[config.mk]
export PLATFORM = ihp-sg13g2
export DESIGN_NAME = keypad_calc_sequencer
export DESIGN_NICKNAME = d
export VERILOG_FILES = /design/src/rtl/calc_pkg.sv /design/src/rtl/bcd_entry_reg.sv /design/src/rtl/keypad_calc_sequencer.sv
export SDC_FILE = /design/constraint.sdc
export NUM_CORES = 1
export LEC_CHECK = 0
export BUFFER_PORTS_ARGS = -buffer_cell sg13g2_buf_2
export CORE_AREA = 24 24 145 148
export DETAILED_ROUTE_END_ITERATION = 16
export DIE_AREA = 0 0 169 172
export PLACE_DENSITY_LB_ADDON = 0.2
export SLEW_MARGIN = 0
export SYNTH_ARGS = -nofsm -noshare
export SYNTH_HDL_FRONTEND = slang
export SYNTH_SLANG_ARGS = --single-unit
export TNS_END_PERCENT = 10
[constraint.sdc]
create_clock -name clk -period 1.2 [get_ports clk]
set_input_delay 0.12 -clock clk [delete_from_list [all_inputs] [get_ports clk]]
set_output_delay 0.12 -clock clk [all_outputs]
set_load 0.03 [all_outputs]
[src/rtl/calc_pkg.sv]
// Shared types and constants for the keypad calculator sequencer.
package calc_pkg;

    typedef enum logic [1:0] {
        S_A    = 2'd0,
        S_B    = 2'd1,
        S_WAIT = 2'd2,
        S_RES  = 2'd3
    } state_t;

    localparam logic [3:0] KEY_ADD = 4'hA;
    localparam logic [3:0] KEY_EQ  = 4'hB;
    localparam logic [3:0] KEY_CLR = 4'hC;

    localparam int BCD_DIGITS = 3;
    localparam int BCD_W      = 4 * BCD_DIGITS;

    function automatic logic is_digit(input logic [3:0] k);
        return k <= 4'd9;
    endfunction

endpackage

[src/rtl/bcd_entry_reg.sv]
// BCD operand register: clear, parallel load, or shift in a digit from the
// right. A digit is dropped once the most significant nibble is non-zero.
module bcd_entry_reg
    import calc_pkg::*;
(
    input  logic             clk,
    input  logic             n_reset,
    input  logic             clear_i,
    input  logic             load_i,
    input  logic [BCD_W-1:0] load_val_i,
    input  logic             append_i,
    input  logic [3:0]       digit_i,
    output logic [BCD_W-1:0] value_o,
    output logic [BCD_W-1:0] value_nx_o
);

    logic [BCD_W-1:0] value_q, value_d;

    // Next value: clear beats load beats append.
    always_comb begin
        value_d = value_q;
        if (clear_i) begin
            value_d = '0;
        end else if (load_i) begin
            value_d = load_val_i;
        end else if (append_i && (value_q[BCD_W-1 -: 4] == 4'd0)) begin
            value_d = {value_q[BCD_W-5:0], digit_i};
        end
    end

    // Operand storage with synchronous reset.
    always_ff @(posedge clk) begin
        if (!n_reset) value_q <= '0;
        else          value_q <= value_d;
    end

    assign value_o    = value_q;
    assign value_nx_o = value_d;

endmodule

[src/rtl/keypad_calc_sequencer.sv]
// Keypad-to-adder-to-display sequencer: operand entry, adder handshake
// with timeout, and result display.
//
// state  | meaning
// S_A    | entering operand A, display shows A
// S_B    | entering operand B, display shows B
// S_WAIT | add_req high, waiting for add_ack or timeout, display shows B
// S_RES  | showing latched result (or 0 after timeout)
module keypad_calc_sequencer
    import calc_pkg::*;
#(
    parameter int ACK_TIMEOUT = 255
) (
    input  logic        clk,
    input  logic        n_reset,
    input  logic        key_valid,
    input  logic [3:0]  key_code,
    output logic [11:0] op_a,
    output logic [11:0] op_b,
    output logic        add_req,
    input  logic        add_ack,
    input  logic [12:0] add_sum,
    output logic [11:0] cdu,
    output logic [3:0]  led
);

    // Abort happens on the edge that would bring the count to ACK_TIMEOUT,
    // so add_req stays high for exactly ACK_TIMEOUT cycles.
    localparam logic [7:0] TMO_LAST = 8'(ACK_TIMEOUT - 1);

    state_t      state_q, state_d;
    logic [7:0]  cnt_q, cnt_d;
    logic [11:0] result_q, result_d;
    logic        ovf_q, ovf_d;
    logic        err_q, err_d;
    logic [11:0] cdu_q, cdu_d;

    logic        key_digit, key_add, key_eq, key_clr;
    logic        a_clear, a_load, a_append;
    logic [11:0] a_load_val;
    logic        b_clear, b_append;
    logic [11:0] a_q, a_nx, b_q, b_nx;

    bcd_entry_reg u_op_a (
        .clk        (clk),
        .n_reset    (n_reset),
        .clear_i    (a_clear),
        .load_i     (a_load),
        .load_val_i (a_load_val),
        .append_i   (a_append),
        .digit_i    (key_code),
        .value_o    (a_q),
        .value_nx_o (a_nx)
    );

    bcd_entry_reg u_op_b (
        .clk        (clk),
        .n_reset    (n_reset),
        .clear_i    (b_clear),
        .load_i     (1'b0),
        .load_val_i (12'h000),
        .append_i   (b_append),
        .digit_i    (key_code),
        .value_o    (b_q),
        .value_nx_o (b_nx)
    );

    // Key decode, next-state logic and operand register controls.
    always_comb begin
        key_digit  = key_valid && is_digit(key_code);
        key_add    = key_valid && (key_code == KEY_ADD);
        key_eq     = key_valid && (key_code == KEY_EQ);
        key_clr    = key_valid && (key_code == KEY_CLR);

        state_d    = state_q;
        cnt_d      = cnt_q;
        result_d   = result_q;
        ovf_d      = ovf_q;
        err_d      = err_q;
        a_clear    = 1'b0;
        a_load     = 1'b0;
        a_load_val = result_q;
        a_append   = 1'b0;
        b_clear    = 1'b0;
        b_append   = 1'b0;

        if (key_clr) begin
            state_d  = S_A;
            cnt_d    = 8'd0;
            result_d = 12'h000;
            ovf_d    = 1'b0;
            err_d    = 1'b0;
            a_clear  = 1'b1;
            b_clear  = 1'b1;
        end else begin
            case (state_q)
                S_A: begin
                    if (key_digit) begin
                        a_append = 1'b1;
                    end else if (key_add) begin
                        b_clear = 1'b1;
                        state_d = S_B;
                    end
                end
                S_B: begin
                    if (key_digit) begin
                        b_append = 1'b1;
                    end else if (key_eq) begin
                        cnt_d   = 8'd0;
                        state_d = S_WAIT;
                    end
                end
                S_WAIT: begin
                    if (add_ack) begin
                        result_d = add_sum[11:0];
                        ovf_d    = add_sum[12];
                        state_d  = S_RES;
                    end else if (cnt_q == TMO_LAST) begin
                        result_d = 12'h000;
                        err_d    = 1'b1;
                        state_d  = S_RES;
                    end else begin
                        cnt_d = cnt_q + 8'd1;
                    end
                end
                S_RES: begin
                    if (key_digit) begin
                        a_load     = 1'b1;
                        a_load_val = {8'h00, key_code};
                        ovf_d      = 1'b0;
                        err_d      = 1'b0;
                        state_d    = S_A;
                    end else if (key_add) begin
                        a_load     = 1'b1;
                        a_load_val = result_q;
                        b_clear    = 1'b1;
                        ovf_d      = 1'b0;
                        err_d      = 1'b0;
                        state_d    = S_B;
                    end
                end
                default: state_d = S_A;
            endcase
        end
    end

    // Display source follows the state being entered next cycle.
    always_comb begin
        case (state_d)
            S_A:     cdu_d = a_nx;
            S_B:     cdu_d = b_nx;
            S_WAIT:  cdu_d = b_nx;
            default: cdu_d = result_d;
        endcase
    end

    // State, timeout counter, result/flags and display register.
    always_ff @(posedge clk) begin
        if (!n_reset) begin
            state_q  <= S_A;
            cnt_q    <= 8'd0;
            result_q <= 12'h000;
            ovf_q    <= 1'b0;
            err_q    <= 1'b0;
            cdu_q    <= 12'h000;
        end else begin
            state_q  <= state_d;
            cnt_q    <= cnt_d;
            result_q <= result_d;
            ovf_q    <= ovf_d;
            err_q    <= err_d;
            cdu_q    <= cdu_d;
        end
    end

    assign op_a    = a_q;
    assign op_b    = b_q;
    assign cdu     = cdu_q;
    assign add_req = (state_q == S_WAIT);
    assign led     = {ovf_q | err_q, state_q == S_WAIT, 2'(state_q)};

endmodule

[Word level (Yosys, flattened, before mapping)]
Index checks and enable logic that the tools add are counted.
Cells by class
  add/subtract/negate cells: 1
  $mul: 0
  div/mod/pow operators: 0
  order comparisons: 1
  equal/unequal tests: 16
  shifts and indexed selects: 0
  mux-type cells: 47
  bitwise logic cells: 2
  reduce and logical (&&, ||, !) cells: 18
Operator list (number)
  $mux 12: 12
  $mux 8: 4
  $pmux 12 s2: 1
  $mux 1: 18
  $mux 2: 8
  $pmux 8 s2: 1
  $eq 4x4->1 const B: 3
  $add 8x1->8 const B: 1
  $eq 8x8->1 const B: 1
  $logic_not 4->1: 2
  $ne 2x2->1 const B: 4
  $pmux 2 s4: 1
  $eq 2x2->1 const B: 3
  $logic_and 1x1->1: 6
  $reduce_or 2->1: 3
  $reduce_and 5->1: 1
  $eq 2x1->1 const B: 2
  $le 4x4->1 const B: 1
  $logic_not 2->1: 2
  $ne 2x1->1 const B: 2
  $pmux 1 s2: 2
  $reduce_and 4->1: 1
  $reduce_bool 2->1: 2
  $ne 3x3->1 const B: 1
  3 further kinds: 3
Storage, ports and cells
  register bits: 60
  bits in latches: 0
  bits in writable memories: 0
  bits in read-only memories: 0
  bits of input ports: 21
  output and inout port bits: 41
  word-level logic and storage cells: 93
  memories kept: 0

[Longest topological paths before layout]
Gate-level depths: netlist of run 1.
  word-level depth: 10
  gate-level depth with buffers: 9
  gate-level depth less buffers: 7

[Cells and area by module]
From an unflattened synthesis of run 1, not the netlist that was laid out.
Unflattened totals
  cells, all modules: 458
  area, all modules: 7026.5 um^2
By module, submodules not included
  keypad_calc_sequencer: instances 1, cells an instance 236, area an instance 3855.6 um^2, seq. area each 1763.6 um^2
  bcd_entry_reg: instances 2, cells an instance 111, area an instance 1585.5 um^2, seq. area each 587.9 um^2

[Worst setup path before layout of run 1]
No wires, ideal clock.
  path type: register -> register
  from: register state_q[1]
  to: register cdu_q[10] (netlist: cdu[10])
  library setup time: 0.117 ns
  arrival: 1.218 ns
  data required time: 1.083 ns
  path slack: -0.134 ns
  cell stages (with the launch flop): 8
  buffers on the path: 1
  clock period less this slack: 1.334 ns
  path through: dfrbpq_1 > buf_2 > nand3_1 > a21oi_1 > nor2_1 > a221oi_1 > a21o_1 > a21o_1
On the way
  longest elaborated chain between the ends: 8
  elaborated cells between the ends (all ways): 38
  classes of those cells: eq/ne (5); mux (27); reduce/logical (6)
Ends and longest elaborated chain
  start, declared: line keypad_calc_sequencer.sv:31  | state_t state_q, state_d;
  start signal, assigned: line keypad_calc_sequencer.sv:167  | state_q <= state_d;
  parallel branches: the longest is 7 deep, another holds $pmux 2 s4
  $pmux 12 s2 *: line keypad_calc_sequencer.sv:149  | case (state_d)
  end signal, assigned: line keypad_calc_sequencer.sv:172  | cdu_q <= cdu_d;
  end, declared: line keypad_calc_sequencer.sv:36  | logic [11:0] cdu_q, cdu_d;
Mark *: on every way between the ends.
A chain may end at the register's enable or synchronous reset.

[Worst setup path in the final report of run 1]
  from: register cnt_q[4]
  to: register cdu_q[9] (netlist: cdu[9])
On the way
  longest elaborated chain between the ends: 8
  elaborated cells between the ends (all ways): 14
  classes of those cells: eq/ne (3); mux (9); reduce/logical (2)
Ends and longest elaborated chain
  start, declared: line keypad_calc_sequencer.sv:32  | logic [7:0] cnt_q, cnt_d;
  start signal, assigned: line keypad_calc_sequencer.sv:168  | cnt_q <= cnt_d;
  $eq 8x8->1 *: line keypad_calc_sequencer.sv:118  | end else if (cnt_q == TMO_LAST) begin
  $mux 2: line keypad_calc_sequencer.sv:118
  $mux 2: line keypad_calc_sequencer.sv:114  | if (add_ack) begin
  $pmux 2 s4: line keypad_calc_sequencer.sv:96  | case (state_q)
  $mux 2: line keypad_calc_sequencer.sv:87  | if (key_clr) begin
  $eq 2x2->1 or $eq 2x1->1 (tied branches): line keypad_calc_sequencer.sv:149
  $reduce_or 2->1 (no line)
  $pmux 12 s2 *: line keypad_calc_sequencer.sv:149
Every way passes the cells marked *; elsewhere a longest branch is shown, timed or not.

==> results_dict.tcl, run 1 <==
set metrics [dict create \
    seqPwrFrac_pct 57.2 \
    cts_tree "built" \
    switching_share_pct 17.3 \
    htree_num_levels 4 \
    violations "fanout limit, setup timing" \
    clock_sinks 60 \
    ys_seq_area_share_pct 51.2 \
    p_int_mw 3.97 \
    synth_area_um2 5740 \
    clk_pin_slew_ns 0.03 \
    outcome "complete, but fails checks" \
    io_pins 62 \
    dp_hpwl_um 11800 \
    relSlewSlack_pct 88.8 \
    power_frac_comb_pct 5.9 \
    rows 32 \
    place_area_um2 7580 \
    setup_viol 15 \
    tapcell.inserted 0 \
    endpoint_kind "flop" \
    crit_family "simple AND/OR/NAND/NOR gates" \
    dp.cells 580 \
    fin_nets 638 \
    start_util_pct 39.2 \
    drcViolationCount 0 \
    clk_latency_ns 0.34 \
    fin_area_um2 8330 \
    start_kind "flop" \
    layout_setup_ws_ns -0.0658 \
    grt_max_degree 17 \
    ant_nets 0 \
    power.density_nw_per_um2 576 \
    max_freq_ghz 0.790 \
    antenna_found_initial 0 \
    port_buffers 61 \
    grt_pass1_vias 3497 \
    ys_warn_count 1 \
    crit_chain "and3_1 -> nand4_1 -> buf_2 -> a21o_2 -> buf_8 -> a22oi_1 -> nand3b_1 -> nand3_1" \
    drive_gt1_share_pct 20.3 \
    path_class "flop to flop" \
    cpMaxStageDelayCell "dfrbpq_1" \
    worst-path-buf-inv 2 \
    viasPerCell 5.41 \
    synth-main-ff-cell "dfrbpq_1" \
    power_leakage_nw 438 \
    drv_fanout 1 \
    clock_skew_ns 0.0122 \
    power_frac_clock_pct 36.9 \
    die_x_um 169 \
    place.gp.congestion 0.521 \
    routed_wl_um 15000 \
    gr-total-overflow 0 \
    layout.cells.non_filler 630 \
    layout_common_cells "buf_1, buf_2, tiehi, dfrbpq_1, nor2_1" \
    first_iter_violations 151 \
    ys_types 31 \
    vias 3411 \
    cpPeakStageDelay_ns 0.18 \
    switching_power_mw 0.831 \
    final_common_cell "buf_1" \
    layout.area.seq_um2 2940 \
    hp-class "input port to flop" \
    grt_usage_pct 7.19 \
    finalHoldViolCount 0 \
    path_max_fanout 7 \
    rsz0062_at_grt "true" \
    clockRootBuffer "buf_4" \
    netlist_instances 348 \
    syn_avg_cell_area_um2 16.5 \
    drv_slew 0 \
    period_needed_ns 1.27 \
    max-vdd-ir-drop_uv 10700 \
    n_fill_cell 843 \
    insertedDiodeCount 0 \
    dieArea_um2 29100 \
    place_ws_ns -0.102 \
    first_pass_iters 4 \
    arrival_ns 1.47 \
    required_ns 1.41 \
    cts-buffers-inserted 17 \
    ys_ff_latch 60 \
    cts_buffer_depth 2 \
    core-area_um2 14600 \
    synthToLayoutAreaGrowth_pct 45.2 \
    grt_first_pass_wirelength_um 23000 \
    fin_crit_sh_pct 105 \
    worst_pin_slew_ns 0.282 \
    max_cap_viol_count 0 \
    multi_input_area_um2 2540 \
    wire_per_inst_um 23.8 \
    fp.dieH_um 172 \
    total_power_mw 4.80 \
]
-- final cells by class --
class	instances	share of cell area, %
timing repair buffer	210	21.8
clock inverter	4	0.261
tie	60	5.23
multi-input combinational	251	30.5
inverter	17	1.26
sequential	60	35.3
clock buffer	28	5.66
-- routing by layer --
| metal | global-route usage (%) | up-vias | wire length [um] |
|---|---|---|---|
| Metal2 | 17.9 | 1543 | 7660 |
| Metal5 | 0 | - | 0 |
| Metal3 | 11.6 | 113 | 6700 |
| Metal4 | 0.0633 | 0 | 616 |
| Metal1 | - | 1755 | - |
-- registers in the layout, indices dropped and copies added (netlist names) --
register,cells
err_q,1
cnt_q,8
state_q,2
result_q,12
u_op_b.value_o,12
ovf_q,1
u_op_a.value_o,12
cdu,12
-- final timing paths --
check             start          end  slack, ns  cells past startpoint
min reg2reg       err_q        err_q       0.29                      2
max reg2reg    cnt_q[4]       cdu[9]      -0.07                      8
max            cnt_q[4]       cdu[9]      -0.07                      8
min          add_sum[2]  result_q[2]       0.03                      4
-- cell families after synthesis --
| group | share of synthesized area (%) |
|---|---|
| xor+xnor | 1.27 |
| flops | 51.2 |
| mux | 2.88 |
| compound gates | 14.2 |
| other cells | 0.127 |
| buf+inv | 5.28 |
| simple gates | 25.0 |
-- timing repair --
action	CTS	global route
hold buffers	1	0
setup buffers	12	7
pin swaps	10	21
endpoints found under the setup margin	39	49
gates resized for setup	10	13
endpoints found under the hold margin	1	0
-- metrics by stage --
stage | utilization, % | hold WS [ns] | setup TNS (ns)
2_1_floorplan | - | 0.241 | -0.175
3_3_place_gp | 51.8 | 0.279 | -1.48
3_5_place_dp | 51.8 | 0.281 | -1.81
4_1_cts | 56.1 | 0.0261 | -0.188
5_1_grt | 56.9 | 0.00481 | -2.85
6_report | 56.9 | 0.0324 | -0.483
-- Yosys cell counts (11+ instances only) --
library cell	count	area, um2
a22oi_1	21	228
nand3_1	18	163
a21o_1	11	140
dfrbpq_1	60	2940
buf_1	11	79.8
o21ai_1	12	109
a21oi_1	26	236
nor2_1	37	269
and2_1	17	154
nor2b_1	11	99.8
inv_1	17	92.5
nand2_1	28	203
-- tightest hold or removal path, stage by stage --
cell     delay (ns)
buf_2          0.06
nand2_1        0.03
a21o_1         0.10
inv_1          0.03
-- power groups by stage --
stage	sequential, mW	clock (mW)	combinational (mW)
floorplan	2.79	0	0.136
global placement	2.77	0	0.266
detailed placement	2.77	0	0.267
CTS	2.74	1.81	0.273
global route	2.74	1.92	0.313
finish	2.75	1.77	0.284
No activity file was read; power rests on OpenSTA's default activity.
==> run 2, diff against run 1 <==
- BUFFER_PORTS_ARGS: -buffer_cell sg13g2_buf_2 -> -buffer_cell sg13g2_buf_4
- CELL_PAD_IN_SITES_DETAIL_PLACEMENT: not set -> 0
- CELL_PAD_IN_SITES_GLOBAL_PLACEMENT: not set -> 1
==> run 2 against run 1 <==
  * The run still ends with fanout limit, setup timing unresolved
  * Fmax decreased by 0.21%
  * Clock skew decreased by 0.0064 ns
  * Critical path type unchanged
  * Sequential power about the same
  * Wire length increased by 3.3%
  * Non-clock buffer count decreased by 9
  * Highest routed layer is now Metal5
  * Final cell count decreased by 1.4%
==> results_dict.tcl, run 2 (synthesized netlist as in run 1, its figures left out) <==
set metrics [dict create \
    tapcell.inserted 0 \
    grt_usage_pct 7.34 \
    die_x_um 169 \
    drv_slew 0 \
    max-vdd-ir-drop_uv 12700 \
    clock_skew_ns 0.00574 \
    layout.area.seq_um2 2940 \
    hp-class "input port to flop" \
    power.density_nw_per_um2 561 \
    layout_common_cells "buf_1, buf_4, tiehi, dfrbpq_1, nor2_1" \
    start_kind "flop" \
    crit_top_cell "buf_2" \
    arrival_ns 1.45 \
    synthToLayoutAreaGrowth_pct 49.3 \
    clk_latency_ns 0.33 \
    place_ws_ns -0.132 \
    port_buffers 61 \
    fin_nets 629 \
    outcome "complete, but fails checks" \
    max_freq_ghz 0.788 \
    clock_sinks 60 \
    gr-total-overflow 0 \
    core-area_um2 14600 \
    path_class "flop to flop" \
    rows 32 \
    hold_ws_ns 0.0369 \
    viasPerCell 5.29 \
    grt_first_pass_wirelength_um 23400 \
    final_common_cell "buf_1" \
    insertedDiodeCount 0 \
    cpMaxStageDelayCell "dfrbpq_2" \
    setup_viol 16 \
    drive_gt1_share_pct 21.4 \
    required_ns 1.38 \
    n_fill_cell 838 \
    cts_hold_buffers 0 \
    clockRootBuffer "buf_4" \
    relSlewSlack_pct 91.8 \
    cts_tree "built" \
    grt_max_degree 17 \
    period_needed_ns 1.27 \
    violations "fanout limit, setup timing" \
    first_pass_iters 4 \
    finalHoldViolCount 0 \
    vias 3284 \
    cts_buffer_depth 2 \
    power_leakage_nw 428 \
    ant_nets 0 \
    routed_wl_um 15500 \
    wire_per_inst_um 24.9 \
    first_iter_violations 163 \
    place.gp.congestion 0.496 \
    start_util_pct 39.2 \
    multi_input_area_um2 2540 \
    endpoint_kind "flop" \
    htree_num_levels 4 \
    fin_crit_sh_pct 106 \
    rsz0062_at_grt "true" \
    cpPeakStageDelay_ns 0.19 \
    antenna_found_initial 0 \
    cts-buffers-inserted 17 \
    crit_chain "buf_8 -> nand2b_1 -> buf_2 -> nor2_1 -> buf_2 -> a221oi_1 -> nor2_2 -> a22oi_1 -> o21ai_1" \
    dieArea_um2 29100 \
    grt_pass1_vias 3378 \
    fin_area_um2 8570 \
    drv_fanout 1 \
    layout_setup_ws_ns -0.0685 \
    final_util_pct 58.5 \
    path_max_fanout 7 \
    dp_hpwl_um 12400 \
    max_cap_viol_count 0 \
    clk_pin_slew_ns 0.03 \
    dp.cells 576 \
    io_pins 62 \
    drcViolationCount 0 \
    worst_pin_slew_ns 0.206 \
    place_area_um2 7870 \
    layout.cells.non_filler 621 \
    fp.dieH_um 172 \
]
-- run 2: cell types whose count changed in the layout (fill, tap and decap cells not counted), moves of 2 or more --
cell / delta
a21o_2: -2
a21o_1: +2
nor2_2: -4
buf_2: -49
buf_4: +61
buf_8: -2
buf_1: -18
nor2_1: +4
-- run 2: timing repair --
action | CTS | global route
setup buffers | 5 | 8
setup endpoints to repair | 26 | 48
pin swaps | 10 | 17
cloned | 0 | 0
gates resized for setup | 11 | 6
-- run 2: power breakdown --
part | switching (mW) | internal [mW] | total (mW)
Sequential | 0.0101 | 2.74 | 2.75
Combinational | 0.169 | 0.136 | 0.306
Clock | 0.639 | 1.12 | 1.76
-- run 2: path summary, 6_finish.rpt --
kind / start / to / slack [ns] / cells after the start
setup reg to reg: state_q[0] / cdu[0] / -0.07 / 9
hold reg to reg: err_q / err_q / 0.29 / 2
setup / recovery: state_q[0] / cdu[0] / -0.07 / 9
hold / removal: add_sum[10] / result_q[10] / 0.04 / 3
-- run 2: critical path: cells and delay by family, from the launching register on --
| family | cells | cell delay [ns] |
|---|---|---|
| AOI/OAI and AO/OA | 3 | 0.25 |
| DFF | 1 | 0.19 |
| buffers and inverters | 3 | 0.34 |
| and+or+nand+nor | 3 | 0.33 |
-- run 2: stage by stage --
stage,total power [mW],TNS [ns]
after global placement,3.06,-2.60
after floorplan,2.93,-0.175
final,4.81,-0.549
after global routing,4.97,-3.15
after detailed placement,3.06,-2.15
after CTS,4.83,-0.344
-- run 2: final cells by class --
class	count	area share [%]
multi-input cells	251	29.6
clock buffers	28	5.51
flip-flops and latches	60	34.4
repair buffers	201	24.0
clock inverters	4	0.254
inverters	17	1.14
tie cells	60	5.08
-- run 2: metal layers --
layer / wire length, um / track usage, % / vias up
Metal1: - / - / 1746
Metal2: 8710 / 19.5 / 1462
Metal3: 6380 / 10.9 / 74
Metal4: 386 / 0 / 2
Metal5: 12 / 0 / -
==> run 3, diff against run 2 <==
- ABC_AREA: not set -> 1
- CORE_AREA: 24 24 145 148 -> 24 24 148 151
- DIE_AREA: 0 0 169 172 -> 0 0 172 175
==> run 3 against run 2 <==
  * First-iteration DRC count rose by 15%
  * Register-to-register slack better by 0.02 ns
  * Critical path type unchanged
  * Highest routed layer is now Metal4
  * Clock power is essentially flat
  * Power increased by 5.3%
  * Hold slack better by 0.023 ns
  * Flip-flop and latch count unchanged
  * Sequential share of layout area shrank 1.5 points
  * Global-route usage down 0.61 points
  * Area after synthesis increased by 2.8%
  * Non-clock buffer count down 12
  * The flow still finishes with violations (fanout limit, setup timing)
  * Sequential power up 2%
  * Combinational power is 69% higher
==> results_dict.tcl, run 3 <==
set metrics [dict create \
    drive_gt1_share_pct 27.3 \
    clock_sinks 60 \
    fin_crit_sh_pct 104 \
    max_freq_ghz 0.801 \
    vias 3400 \
    power.density_nw_per_um2 565 \
    cts-buffers-inserted 17 \
    first_pass_iters 4 \
    final_common_cell "buf_1" \
    setup_viol 12 \
    synth_area_um2 5890 \
    place_ws_ns -0.160 \
    power_leakage_nw 429 \
    crit_top_cell "inv_2" \
    layout_setup_ws_ns -0.0487 \
    rows 32 \
    io_pins 62 \
    ys_types 28 \
    max_cap_viol_count 0 \
    synthToLayoutAreaGrowth_pct 51.9 \
    die_x_um 172 \
    clk_pin_slew_ns 0.03 \
    drv_slew 0 \
    violations "fanout limit, setup timing" \
    ys_ff_latch 60 \
    synth_top_area_share_pct 49.9 \
    ant_nets 0 \
    fin_area_um2 8950 \
    first_iter_violations 188 \
    grt_first_pass_wirelength_um 22700 \
    gr-total-overflow 0 \
    yosysTopAreaCell "dfrbpq_1" \
    required_ns 1.41 \
    max-vdd-ir-drop_uv 18900 \
    cts_tree "built" \
    grt_max_degree 17 \
    insertedDiodeCount 0 \
    cpMaxStageDelayCell "dfrbpq_2" \
    place.gp.congestion 0.493 \
    synth_common_cells "nand2_1, dfrbpq_1, inv_1, nand3_1, nor2_1" \
    arrival_ns 1.46 \
    hold_ws_ns 0.0601 \
    routed_wl_um 14600 \
    dp_hpwl_um 12100 \
    drv_fanout 1 \
    ys_warn_count 1 \
    synth-main-ff-cell "dfrbpq_1" \
    start_kind "flop" \
    antenna_found_initial 0 \
    grt_usage_pct 6.73 \
    netlist_instances 425 \
    ys_seq_area_share_pct 49.9 \
    clockRootBuffer "buf_4" \
    path_class "flop to flop" \
    layout_common_cells "buf_1, nand2_1, buf_4, tiehi, dfrbpq_1" \
    period_needed_ns 1.25 \
    tapcell.inserted 0 \
    synthTopCellsByArea "dfrbpq_1, nand2_1, nand3_1" \
    viasPerCell 4.93 \
    relSlewSlack_pct 92.3 \
    cts_buffer_depth 2 \
    rsz0062_at_grt "true" \
    htree_num_levels 4 \
    crit_chain "buf_8 -> nor2_2 -> inv_2 -> buf_2 -> a21oi_2 -> inv_2 -> nand2_2 -> buf_1 -> nor3_2 -> buf_8 -> inv_2 -> nor2_2 -> nor2b_1 -> nand2_2" \
    start_util_pct 39.4 \
    core-area_um2 15000 \
    grt_pass1_vias 3498 \
    place_area_um2 8120 \
    syn_avg_cell_area_um2 13.9 \
    port_buffers 61 \
    fin_nets 698 \
    drcViolationCount 0 \
    fp.dieH_um 175 \
    worst_pin_slew_ns 0.192 \
    fin_tns_setup_ns -0.422 \
    n_fill_cell 861 \
    clock_skew_ns 0.00494 \
    final_util_pct 59.8 \
    endpoint_kind "flop" \
    finalHoldViolCount 0 \
    dieArea_um2 30100 \
    outcome "complete, but fails checks" \
    hp-class "input port to flop" \
    cpPeakStageDelay_ns 0.21 \
    clk_latency_ns 0.33 \
    path_max_fanout 8 \
    synth_most_common_cell "nand2_1" \
    wire_per_inst_um 21.3 \
]
-- run 3: cell types whose count changed after synthesis, moves of 8 or more --
cell | previous run | this run
a21o_1 | 11 | 1
a22oi_1 | 21 | 7
inv_1 | 17 | 40
mux2_1 | 8 | 0
nand2_1 | 28 | 119
nand3_1 | 18 | 40
-- run 3: cell type report --
type,instances,area [um2],share of cell area (%)
tie,60,435,4.86
clock inverter,4,21.8,0.243
multi-input combinational,303,2760,30.8
clock buffer,27,464,5.19
timing repair buffer,189,2060,23.1
sequential,60,2940,32.9
inverter,46,267,2.98
-- run 3: report_power, final --
part	switching, mW	internal (mW)
logic	0.293	0.226
registers	0.0227	2.79
clock network	0.622	1.11
total	0.937	4.12
-- run 3: worst paths after layout --
check / from / endpoint / slack, ns / cells past startpoint
setup reg to reg: state_q[0] / cdu[0] / -0.05 / 14
setup / recovery: state_q[0] / cdu[0] / -0.05 / 14
hold / removal: add_ack / err_q / 0.06 / 4
hold reg to reg: cnt_q[5] / cnt_q[5] / 0.32 / 2
-- run 3: layer usage --
metal,share of wire [%],vias to the layer above,GRT usage [%],routed length (um)
Metal3,41,87,10.1,6030
Metal1,-,1856,-,-
Metal5,0,-,0,0
Metal2,54,1457,17.3,7950
Metal4,4.6,0,0.234,668
-- run 3: kinds of logic after synthesis --
kind of cell | count (synthesis) | share of synthesized area (%)
AO/OA/AOI/OAI | 45 | 7.29
other | 1 | 0.123
flip-flops | 60 | 49.9
buffers and inverters | 61 | 6.65
AND/OR/NAND/NOR | 258 | 36.1
-- run 3: stage by stage --
| stage | power, mW | cells |
|---|---|---|
| CTS | 5.08 | 687 |
| global placement | 3.32 | 650 |
| finish | 5.06 | 689 |
| floorplan | 3.08 | 484 |
| global route | 5.25 | 689 |
| detailed placement | 3.32 | 650 |
-- run 3: timing repair --
| action | in CTS | in global routing |
|---|---|---|
| hold buffers | 2 | 0 |
| gates cloned | 0 | 0 |
| resized for setup | 18 | 42 |
| hold endpoints to repair | 2 | 0 |
| setup buffers | 4 | 2 |
| pin swaps | 4 | 13 |
| endpoints found under the setup margin | 12 | 31 |
-- run 3: worst max-delay path, delay by kind of cell (launching register included) --
kind / cells / cell delay, ns
buffers and inverters: 7 / 0.47
AND/OR/NAND/NOR: 6 / 0.35
AO/OA/AOI/OAI: 1 / 0.09
flip-flops: 1 / 0.21
